<file path="src/rtl/dae_decoder_seq.sv">
// dae_decoder_seq
//   Decoder half of the denoising autoencoder datapath. Expands two compressed
//   features into one reconstructed sample: a 2->4 dense ReLU layer followed by
//   a 4->1 linear layer. All 12 multiplies share a single MAC, one per cycle.
//
// Ports
//   clk, rst          rising-edge clock, synchronous active-high reset
//   in_valid/in_ready feature-pair handshake (feature0, feature1, signed)
//   w1_flat           layer-1 weights, slice k = 2*j + i (neuron j, input i)
//   b1_flat           layer-1 biases, slice j
//   w2_flat           layer-2 weights, slice j multiplies hidden[j]
//   b2                layer-2 bias
//   out_valid/out_ready/out_sample  reconstructed-sample handshake
//
// Weights are fixed point with FRAC_BITS fractional bits; features, biases,
// hidden values and the output share the integer scale of the features.
module dae_decoder_seq #(
    parameter int unsigned DATA_W    = 8,
    parameter int unsigned FRAC_BITS = 6,
    parameter int unsigned ACC_W     = 20
) (
    input  logic                  clk,
    input  logic                  rst,
    input  logic                  in_valid,
    output logic                  in_ready,
    input  logic [DATA_W-1:0]     feature0,
    input  logic [DATA_W-1:0]     feature1,
    input  logic [8*DATA_W-1:0]   w1_flat,
    input  logic [4*DATA_W-1:0]   b1_flat,
    input  logic [4*DATA_W-1:0]   w2_flat,
    input  logic [DATA_W-1:0]     b2,
    output logic                  out_valid,
    input  logic                  out_ready,
    output logic [DATA_W-1:0]     out_sample
);

    typedef logic signed [DATA_W-1:0]   data_t;
    typedef logic signed [ACC_W-1:0]    acc_t;
    typedef logic signed [2*DATA_W-1:0] prod_t;

    typedef enum logic [1:0] {StIdle, StL1, StL2, StOut} state_t;

    localparam acc_t AccMax = acc_t'((2 ** (DATA_W - 1)) - 1);
    localparam acc_t AccMin = acc_t'(-(2 ** (DATA_W - 1)));

    // Clamp an already-shifted accumulator value into the data range.
    function automatic data_t sat(input acc_t v);
        acc_t c;
        if (v > AccMax) begin
            c = AccMax;
        end else if (v < AccMin) begin
            c = AccMin;
        end else begin
            c = v;
        end
        return c[DATA_W-1:0];
    endfunction

    state_t state_q, state_d;

    logic [2:0] cnt_q;
    acc_t       acc_q;
    data_t      hidden_q [4];
    data_t      feat_q   [2];
    data_t      w1_q     [8];
    data_t      b1_q     [4];
    data_t      w2_q     [4];
    data_t      b2_q;
    data_t      out_sample_q;

    data_t mac_a, mac_b, bias;
    prod_t prod;
    acc_t  acc_sum, biased, shifted;
    data_t sat_val, relu_val;

    // ------------------------------------------------------------------
    // Shared MAC and neuron finishing logic
    // ------------------------------------------------------------------
    always_comb begin
        mac_a = '0;
        mac_b = '0;
        bias  = '0;
        unique case (state_q)
            StL1: begin
                // cnt = {j, i}: input i of neuron j
                mac_a = feat_q[cnt_q[0]];
                mac_b = w1_q[cnt_q];
                bias  = b1_q[cnt_q[2:1]];
            end
            StL2: begin
                mac_a = hidden_q[cnt_q[1:0]];
                mac_b = w2_q[cnt_q[1:0]];
                bias  = b2_q;
            end
            default: ;
        endcase
        prod     = mac_a * mac_b;
        acc_sum  = acc_q + acc_t'(prod);
        // Bias is on the feature scale; align it with the weight-scaled products.
        biased   = acc_sum + (acc_t'(bias) <<< FRAC_BITS);
        shifted  = biased >>> FRAC_BITS;
        sat_val  = sat(shifted);
        relu_val = sat_val[DATA_W-1] ? '0 : sat_val;
    end

    // ------------------------------------------------------------------
    // Control FSM
    // ------------------------------------------------------------------
    always_ff @(posedge clk) begin
        if (rst) begin
            state_q <= StIdle;
        end else begin
            state_q <= state_d;
        end
    end

    always_comb begin
        state_d = state_q;
        unique case (state_q)
            StIdle: if (in_valid)       state_d = StL1;
            StL1:   if (cnt_q == 3'd7)  state_d = StL2;
            StL2:   if (cnt_q == 3'd3)  state_d = StOut;
            StOut:  if (out_ready)      state_d = StIdle;
            default:                    state_d = StIdle;
        endcase
    end

    assign in_ready   = (state_q == StIdle);
    assign out_valid  = (state_q == StOut);
    assign out_sample = out_sample_q;

    // ------------------------------------------------------------------
    // Datapath registers
    // ------------------------------------------------------------------
    always_ff @(posedge clk) begin
        if (rst) begin
            cnt_q        <= '0;
            acc_q        <= '0;
            out_sample_q <= '0;
            b2_q         <= '0;
            for (int k = 0; k < 8; k++) w1_q[k] <= '0;
            for (int k = 0; k < 4; k++) begin
                hidden_q[k] <= '0;
                b1_q[k]     <= '0;
                w2_q[k]     <= '0;
            end
            feat_q[0] <= '0;
            feat_q[1] <= '0;
        end else begin
            unique case (state_q)
                StIdle: begin
                    if (in_valid) begin
                        // Snapshot everything so the ports may change mid-sample.
                        feat_q[0] <= feature0;
                        feat_q[1] <= feature1;
                        for (int k = 0; k < 8; k++) w1_q[k] <= w1_flat[k*DATA_W +: DATA_W];
                        for (int k = 0; k < 4; k++) begin
                            b1_q[k] <= b1_flat[k*DATA_W +: DATA_W];
                            w2_q[k] <= w2_flat[k*DATA_W +: DATA_W];
                        end
                        b2_q  <= b2;
                        cnt_q <= '0;
                        acc_q <= '0;
                    end
                end
                StL1: begin
                    cnt_q <= cnt_q + 3'd1;  // wraps to 0 entering L2
                    if (cnt_q[0]) begin
                        hidden_q[cnt_q[2:1]] <= relu_val;
                        acc_q                <= '0;
                    end else begin
                        acc_q <= acc_sum;
                    end
                end
                StL2: begin
                    if (cnt_q == 3'd3) begin
                        out_sample_q <= sat_val;
                        acc_q        <= '0;
                        cnt_q        <= '0;
                    end else begin
                        acc_q <= acc_sum;
                        cnt_q <= cnt_q + 3'd1;
                    end
                end
                default: ;
            endcase
        end
    end

endmodule

</file>
<file path="config.mk">
export PLATFORM = asap7
export DESIGN_NAME = dae_decoder_seq
export DESIGN_NICKNAME = d
export VERILOG_FILES = /design/src/rtl/dae_decoder_seq.sv
export SDC_FILE = /design/constraint.sdc
export NUM_CORES = 1
export LEC_CHECK = 0
export BUFFER_PORTS_ARGS = -buffer_cell BUFx4_ASAP7_75t_R
export CELL_PAD_IN_SITES_DETAIL_PLACEMENT = 2
export CELL_PAD_IN_SITES_GLOBAL_PLACEMENT = 2
export CORE_MARGIN = 1.2
export CORE_UTILIZATION = 35
export CORNER = WC
export CTS_BUF_LIST = BUFx4_ASAP7_75t_R BUFx8_ASAP7_75t_R BUFx16f_ASAP7_75t_R
export CTS_CLUSTER_DIAMETER = 20
export DETAILED_ROUTE_END_ITERATION = 10
export PLACE_DENSITY = 0.78
export SLEW_MARGIN = 15
export SYNTH_ARGS = -nofsm -noshare
export SYNTH_HDL_FRONTEND = slang
export SYNTH_SLANG_ARGS = --single-unit
</file>
<file path="constraint.sdc">
# times in ps, capacitances in fF
create_clock -name clk -period 2390 [get_ports clk]
set_input_delay 478 -clock clk [delete_from_list [all_inputs] [get_ports clk]]
set_output_delay 478 -clock clk [all_outputs]
set_load 2 [all_outputs]
</file>
* Word-level counts from Yosys, hierarchy flattened
Memory sizes are Yosys's and may differ from the RTL's. A register that Yosys moved wholly into a read port is not among the register bits.
Cells that the tools add are included.
** Word-level totals
- Register bits :: 41
- Memory bits (writable) :: 172
- Input bits :: 156
- Memories kept :: 5
** Operators by class
- Add/subtract/negate cells :: 3
- Multipliers :: 1
- Order comparisons :: 2
- Equal/unequal tests :: 9
- Multiplexer cells :: 59
- Bitwise gates (word level) :: 18
- Reduce and logical (&&, ||, !) cells :: 7
** Memory list
- w1_q :: depth 8, width 8, read ports 1, clocked after Yosys merged registers in 1, write ports 8, RTL line 65 : data_t w1_q [8];
- b1_q :: depth 4, width 8, read ports 1, clocked after Yosys merged registers in 1, write ports 4, RTL line 66 : data_t b1_q [4];
- w2_q :: depth 4, width 8, read ports 1, clocked after Yosys merged registers in 1, write ports 4, RTL line 67 : data_t w2_q [4];
- hidden_q :: depth 4, width 7, read ports 1, clocked after Yosys merged registers in 1, write ports 4, RTL line 63 : data_t hidden_q [4];
- feat_q :: depth 2, width 8, read ports 1, clocked after Yosys merged registers in 1, write ports 2, RTL line 64 : data_t feat_q [2];
** Operators with widths (number)
- two-way mux 8 bit :: 20
- two-way mux 20 bit :: 3
- one-hot mux 20 bit (3 select lines) :: 1
- one-hot mux 8 bit (2 select lines) :: 3
- two-way mux 2 bit :: 11
- adder 20 x 14 -> 20 bit :: 1
- adder 20 x 16 -> 20 bit :: 1
- bitwise OR 1 bit :: 18
- multiplier 8 x 8 -> 16 bit :: 1
- greater-than comparator 14 x 8 -> 1 bit (second input constant) :: 1
- less-than comparator 14 x 8 -> 1 bit (second input constant) :: 1
- two-way mux 7 bit :: 2
- two-way mux 1 bit :: 13
- two-way mux 3 bit :: 4
- one-hot mux 3 bit (3 select lines) :: 1
- one-hot mux 2 bit (4 select lines) :: 1
- OR reduction 7 bit :: 1
- != test 2 bit (second input constant) :: 3
- AND reduction 2 bit :: 3
- equality test 2 bit (second input constant) :: 2
- AND reduction 4 bit :: 1
- adder 3 x 1 -> 3 bit (second input constant) :: 1
- equality test 3 x 2 -> 1 bit (second input constant) :: 1
- equality test 3 bit (second input constant) :: 1
- 4 further kinds :: 4

* Logic depth before layout (Yosys ltp)
Gate-level depths: netlist of run 1.
- Depth in word-level cells :: 10
- Gate-level depth with buffers :: 43
- Gate-level depth less buffers :: 33

* Least setup slack after synthesis of run 1
No wires, ideal clock.
- Path type :: register -> register
- From :: register with a tool-made name
- To :: memory hidden_q[0][4] in the netlist's numbering
- Arrival :: 2359.0 ps
- Path slack :: 22.7 ps
- Cell stages (with the launch flop) :: 43
- Path buffers :: 10
- Period minus slack after synthesis :: 2367.3 ps
- Cells stage by stage :: DFFHQNx1 BUFx6f BUFx2 BUFx2 BUFx2 BUFx2 BUFx2 BUFx2 BUFx2 OA211x2 AO21x1 AO21x1 BUFx2 NAND2x1 FAx1 INVx1 FAx1 OA21x2 (+7 left out) INVx1 FAx1 OR2x2 FAx1 INVx1 FAx1 FAx1 AND3x1 NAND2x1 AND4x1 AO32x1 AND4x1 AO21x1 XNOR2x2 OR5x1 OR3x1 AO32x1 BUFx3
** RTL lines (RTL line)
- to (decl) :: 63

==> impl_results.md, run 1 <==
* Run status: completed
* Worst r2r path cells at 34
* Max Cap Viol at 0
* Clock skew at just over 10 ps
* Minimum clock period at approximately 2200 ps
* Final non-filler cell total at 1984
* Clock Latency Late Sink at approximately 120 ps
* Main combinational cell family by area after synthesis: compound AO/OA/AOI/OAI gates
* Ys flop type: DFFHQNx1
* Async set-reset flop share out of synthesis at 0%
* GR Overflow Total at 0
* Worst-Margin Slew at 305 ps
* Compound-gate portion of the synthesized area at 28.6%
* Xor and xnor area share after synthesis at under 10%
* Synth area leaders: DFFHQNx1, AO22x1, FAx1, INVx1, NAND2x1
* Simple-gate share of the synthesized area at 16.9%
* Post-Syn Instances at between 1500 and 2000
* Post-route setup TNS at 0 ps
* Routed Antenna Nets at 0
* Pin count of the biggest net entering global routing at between 100 and 150
* CTS buffer count at 15
* Hold Path Class: register to register
* Post-CTS Hold Buffers at 0
* Top-count cell post-synth: INVx1
* Worst EP arrival at about 2400 ps
* Max incr delay on CP at about 180 ps
* # nets final at ~2000
* Period utilization at 94.1%
* Sequential-to-total area share from yosys stat at 29.8%
* # DRC at 0
* 1st-pass router iterations at 4
* CTS tree: built
* DP Cell Count at 1957
* Routed WL at ~5700 um
* Post-synth top area share at a little under 30%
* Clock buffer depth at 3
* Cell repeated most along the worst path: FAx1
* PwrDens at approximately 1500 nW/um^2
* Placer Congestion at roughly 0.6
* Final setup violation count at 0
* H-tree Lvls at 1
* Peak supply drop at 0.487 mV
* Leakage at ~3000 nW
* All-Layer GR Usage at 9.18%
* Ys Warns at 1
* Clock sink count at roughly 220
* Yosys reg bits at around 220
* Setup repair bufs after CTS at 0
* Synth Cell Area at 211 um^2
* WL/cell at about 2.9 um
* Syn Nets at between 1500 and 2000
* Die width at between 20 and 30 um
* Die H at about 27 um
* Clk slew on worst S/H paths at roughly 22 ps
* Worst path required time at roughly 2500 ps
* # diodes at 0
* Die area at roughly 730 um^2
* Yosys top cell by area: DFFHQNx1
* Critical path peak fanout at 26
* Fin. max-slew vios at 0
* Worst setup EP type: register
* Fin. Hold Viols at 0
* Avg Cell Area, Syn at between 0.1 and 0.15 um^2
* Leading cell types by count after synthesis: INVx1, DFFHQNx1, AO22x1, NAND2x1, AND2x2
* RSZ-0062 raised after global routing: false
* Initial Utilization at approximately 35%
* Post-synthesis adder-cell area fraction at roughly 7.4%
* Share of layout cells above drive strength 1 at between 30 and 40%
* DRT iter0 DRCs at approximately 350
* Crit path launch type: register
* Via density per instance at ~7.8
* Worst slew margin at 4.67%
* First-pass GRT wire length at about 8600 um
* Yosys cell types at 43
* Layout filler cell count at ~3500
* Core footprint at approximately 600 um^2
* Fmax at roughly 440 MHz
* Port Buf Inserts at 165
* Boundary Pins at ~170
* Layout Area Growth over Synthesis at 10.3%
* Vias post-DR at 15400
* Crit path kind: register to register
* Hold depth at 2
* DP HPWL at 4500 um
* Slowest CP cell: FAx1
* Root Buffer: BUFx8
* Vias in the first global route at 15100
* PostCTS Resize Cnt at 0
* Row cnt at 90
-- per-layer routing --
layer	share of wire [%]	up-vias	routed length, um	GRT usage (%)
M7	0	-	0	0
M6	0	0	0	0
M5	2.3	2	130	1.52
M4	6.2	108	354	1.91
M3	51	602	2920	20.2
M2	40	8935	2280	20.6
M1	-	5783	-	-
-- per-stage QoR --
step                utilization (%)  cell area, um^2  hold slack (ps)  power, mW  worst slack (ps)
global placement               38.0              227             97.1      0.271               149
CTS                            39.1              233             99.0      0.341              67.5
global route                   39.1              233              100      0.352              49.0
detailed placement             38.1              227             98.2      0.274              82.2
floorplan                         -              211             94.5      0.250              22.7
finish                         39.1              233             98.2      0.340               141
-- final cells by class --
class | count | area [um^2] | share of cell area, %
multi-input cells | 1064 | 126 | 54.2
flip-flops and latches | 216 | 63.0 | 27.1
repair buffers | 194 | 19.1 | 8.21
inverters | 306 | 13.5 | 5.78
clock buffers | 20 | 5.39 | 2.32
well taps | 180 | 5.25 | 2.25
clock inverters | 4 | 0.496 | 0.213
-- worst paths after layout --
| kind | to | from | slack (ps) |
|---|---|---|---|
| max | out_sample[4]$_SDFFE_PP0P_ | register | 141 |
| min | b1_q[1][4]$_SDFFCE_PN0P_ | b1_q[1][4]$_SDFFCE_PN0P_ | 98 |
| max reg2reg | out_sample[4]$_SDFFE_PP0P_ | register | 141 |
| min reg2reg | b1_q[1][4]$_SDFFCE_PN0P_ | b1_q[1][4]$_SDFFCE_PN0P_ | 98 |
-- critical path, delay by kind of cell, from the launching register on --
family	cells	cell delay, ps
XOR/XNOR	2	124
AO/OA/AOI/OAI	9	453
AND/OR/NAND/NOR	11	542
adder cells (fa/ha/maj)	8	761
flip-flops	1	132
buffers and inverters	4	215
-- cells in the final DEF, fill, tap and decap left out, drive strengths merged, types with 3 or more instances in the layout --
cell / instances
AO221: 19
OA31: 3
AOI22: 9
AND4: 9
XNOR2: 59
OR2: 29
AO31: 5
OAI21: 17
INV: 309
OA21: 27
AOI21: 15
XOR2: 31
AND3: 32
OAI22: 13
OR5: 5
DFFHQN: 216
OA22: 4
AO211: 5
OR4: 11
NOR2: 59
NOR3: 3
AOI221: 4
BUF: 214
OR3: 30
MAJ: 14
NAND3: 5
NAND2: 107
AO22: 160
AO21: 98
FA: 68
AND2: 105
OA211: 75
AO32: 39
-- where the power goes --
| group | internal, mW | total, mW | switching (mW) |
|---|---|---|---|
| clock network | 0.0373 | 0.0682 | 0.0308 |
| logic | 0.0658 | 0.158 | 0.0897 |
| registers | 0.106 | 0.114 | 0.00756 |
-- kinds of logic after synthesis --
kind of cell / Yosys count
compound gates: 497
xor+xnor: 90
fa+ha+maj: 82
buf+inv: 415
flops: 216
simple gates: 395
-- sequential cells by signal, indices dropped and copies added, names as in the netlist, named ones only --
| register | count |
|---|---|
| w2_q | 32 |
| acc_q | 20 |
| cnt_q | 3 |
| feat_q | 16 |
| out_sample | 8 |
| hidden_q | 28 |
| b2_q | 8 |
| state_q | 2 |
| b1_q | 32 |
| w1_q | 64 |
(Power assumes the default switching activity.)
==> inputs of run 2 (changes only) <==
- ABC_AREA: not set -> 1
- PLACE_DENSITY: 0.78 -> 0.79
==> run 2 against run 1 <==
Against the previous run:
- sequential share of layout area down 1.4 points
- count of clock-buffer cells in the layout is the same
- area after synthesis increased by 5.0%
- clock skew increased by 5.0 ps
- critical path type unchanged
- critical endpoint is now hidden_q[0][4]$_SDFFCE_PN0P_
- largest power group unchanged
==> impl_results.md, run 2 <==
* Run status: completed (unchanged)
* Initial Utilization at 35.5% (was 35.4%)
* Post-CTS Hold Buffers at 0 (unchanged)
* Hold WS at 98.3 ps (was 98.2 ps)
* PwrDens at 1730 nW/um^2 (was 1460 nW/um^2)
* 1st-pass router iterations at 4 (unchanged)
* DP HPWL at 4720 um (was 4500 um)
* Clock sink count at 216 (unchanged)
* PostCTS Resize Cnt at 0 (unchanged)
* Vias post-DR at 15900 (was 15400)
* Max reg flops at 64 (unchanged)
* Vias in the first global route at 15900 (was 15100)
* CTS tree: built (unchanged)
* Post-route setup TNS at 0 ps (unchanged)
* Hold Path Class: register to register (unchanged)
* RSZ-0062 raised after global routing: false (unchanged)
* Worst-Margin Slew at 259 ps (was 305 ps)
* Fin. Hold Viols at 0 (unchanged)
* GR Overflow Total at 0 (unchanged)
* Crit path launch type: register (unchanged)
* DRT iter0 DRCs at 326 (was 347)
* Die width at 27.6 um (was 27.0 um)
* Sequential-to-total area share from yosys stat at 28.4% (was 29.8%)
* Crit path kind: register to register (unchanged)
* Minimum clock period at 2166 ps (was 2249 ps)
* DP Cell Count at 2189 (was 1957)
* Post-synth top area share at 28.4% (was 29.8%)
* # DRC at 0 (unchanged)
* Commonest non-fill, non-tap cell in the layout: INVx1 (unchanged)
* Hold depth at 2 (unchanged)
* Cell repeated most along the worst path: INVx1 (was FAx1)
* Top-count cell post-synth: INVx1 (unchanged)
* Yosys cell types at 36 (was 43)
* Yosys reg bits at 216 (unchanged)
* Row cnt at 92 (was 90)
* Post-Syn Instances at 1869 (was 1695)
* Leakage at 3070 nW (was 3050 nW)
* CTS buffer count at 15 (unchanged)
* Pin count of the biggest net entering global routing at 104 (was 121)
* RR Endpoint: hidden_q[0][4]$_SDFFCE_PN0P_ (was out_sample[4]$_SDFFE_PP0P_)
* Layout Area Growth over Synthesis at 10.8% (was 10.3%)
* Worst Path Buf+Inv at 11 (was 4)
* Largest Register: w1_q (unchanged)
* Worst slew margin at 19.0% (was 4.67%)
* Routed Antenna Nets at 0 (unchanged)
* Worst path required time at 2495 ps (was 2500 ps)
* Max incr delay on CP at 147 ps (was 180 ps)
* Avg Cell Area, Syn at 0.119 um^2 (was 0.125 um^2)
* # nets final at 2201 (was 2021)
* Port Buf Inserts at 165 (unchanged)
* Ys Warns at 1 (unchanged)
* Worst setup EP type: register (unchanged)
* Slowest CP cell: DFFHQNx2 (was FAx1)
* Final setup violation count at 0 (unchanged)
* WL/cell at 2.64 um (was 2.87 um)
* H-tree Lvls at 1 (unchanged)
* Yosys top cell by area: DFFHQNx1 (unchanged)
* Final non-filler cell total at 2216 (was 1984)
* Worst EP arrival at 2271 ps (was 2359 ps)
* Leading cell types by count after synthesis: INVx1, DFFHQNx1, AO22x1, AO21x1, OAI21x1 (was INVx1, DFFHQNx1, AO22x1, NAND2x1, AND2x2)
* Clock skew at 15.3 ps (was 10.3 ps)
* Root Buffer: BUFx8 (unchanged)
* Worst Hold End: b2_q[5]$_SDFFE_PP0P_ (was b1_q[1][4]$_SDFFCE_PN0P_)
* Die H at 27.6 um (was 27.0 um)
* Fmax at 462 MHz (was 445 MHz)
* Worst r2r path cells at 40 (was 34)
* Placer Congestion at 0.563 (was 0.590)
* Die area at 760 um^2 (was 727 um^2)
* Clk slew on worst S/H paths at 24 ps (was 22 ps)
* Flop2flop setup slack at 224 ps (was 141 ps)
* Crit path max-delay family: adder cells (unchanged)
* Clock Latency Late Sink at 122 ps (was 117 ps)
* Synth Cell Area at 222 um^2 (was 211 um^2)
* First-pass GRT wire length at 8940 um (was 8590 um)
* # diodes at 0 (unchanged)
* Largest regs: w1_q (64), b1_q (32), w2_q (32) (unchanged)
* Boundary Pins at 166 (unchanged)
* Fin. max-slew vios at 0 (unchanged)
* Max Cap Viol at 0 (unchanged)
* Ys flop type: DFFHQNx1 (unchanged)
* All-Layer GR Usage at 9.17% (was 9.18%)
* Total power at 425 uW (was 340 uW)
* Critical path peak fanout at 27 (was 26)
* Commonest non-fill, non-tap cells in the layout: INVx1, DFFHQNx1, BUFx4 (unchanged)
* Via density per instance at 7.19 (was 7.78)
* Routed WL at 5840 um (was 5690 um)
* Setup repair bufs after CTS at 0 (unchanged)
* Syn Nets at 2093 (was 1919)
* Synth area leaders: DFFHQNx1, AO22x1, INVx1, OAI21x1, FAx1 (was DFFHQNx1, AO22x1, FAx1, INVx1, NAND2x1)
* Core footprint at 624 um^2 (was 596 um^2)
* Async set-reset flop share out of synthesis at 0% (unchanged)
* Peak supply drop at 0.558 mV (was 0.487 mV)
* Clock buffer depth at 3 (unchanged)
* Min-delay src: b2_q[5]$_SDFFE_PP0P_ (was b1_q[1][4]$_SDFFCE_PN0P_)
* Period utilization at 90.6% (was 94.1%)
* Share of layout cells above drive strength 1 at 24.9% (was 32.2%)
[run 2: changes by cell type in the layout (fill, tap and decap cells not counted), sizes merged, moves of 42 or more]
cell	delta
OA211	-69
INV	+97
AO21	+42
AOI21	+93
XNOR2	-50
OA21	+43
NOR2	+52
OAI21	+110
[run 2: logic make-up after synthesis]
logic type | count (synthesis) | synth area share [%]
buf+inv | 494 | 11.4
compound gates | 633 | 32.3
fa+ha+maj | 71 | 6.44
simple gates | 389 | 16.6
xor+xnor | 66 | 4.78
flops | 216 | 28.4
[run 2: worst max path at each step]
stage | from | endpoint | slack, ps | cells after the start
2_1_floorplan | register | hidden_q[1][0]$_SDFFCE_PN0P_ | 400 | 45
3_3_place_gp | state_q[1]$_SDFFE_PP0P_ | hidden_q[3][4]$_DFFE_PP_ | 214 | 40
5_1_grt | register | hidden_q[0][4]$_SDFFCE_PN0P_ | 98 | 41
3_5_place_dp | state_q[1]$_SDFFE_PP0P_ | hidden_q[3][1]$_DFFE_PP_ | 159 | 40
6_report | register | hidden_q[0][4]$_SDFFCE_PN0P_ | 224 | 40
4_1_cts | state_q[1]$_SDFFE_PP0P_ | hidden_q[3][4]$_DFFE_PP_ | 142 | 40
[run 2: routing by layer]
layer | share of wire [%] | vias up | global-route usage (%) | wire [um]
M2 | 40 | 9123 | 20.8 | 2330
M6 | 0 | 0 | 0 | 0
M4 | 5.7 | 145 | 1.65 | 331
M3 | 51 | 576 | 20.0 | 3000
M5 | 3.1 | 0 | 1.75 | 180
M7 | 0 | - | 0 | 0
M1 | - | 6087 | - | -
[run 2: metrics by stage]
stage,util (%),worst slack [ps],area (um^2)
3_5_place_dp,38.3,159,239
3_3_place_gp,38.3,214,239
4_1_cts,39.3,142,245
5_1_grt,39.3,98.1,245
2_1_floorplan,-,400,222
6_report,39.3,224,245
[run 2: power breakdown]
part	internal [mW]	total [mW]	switching [mW]	leakage (nW)
logic	0.0909	0.237	0.143	2380
registers	0.111	0.120	0.00881	575
clock network	0.0368	0.0688	0.0318	120
[run 2: final cells by class]
class / instances / area (um^2)
clock inverter: 5 / 0.933
multi-input combinational: 1159 / 133
fill: 3783 / 378
timing repair buffer: 182 / 18.2
tap: 231 / 6.74
inverter: 403 / 17.9
sequential: 216 / 63.0
clock buffer: 20 / 5.25
[run 2: tightest hold or removal path, delay by kind of cell (launching register included)]
kind	cells	cell delay, ps
AOI/OAI and AO/OA	1	32
buffers and inverters	1	15
DFF	1	72
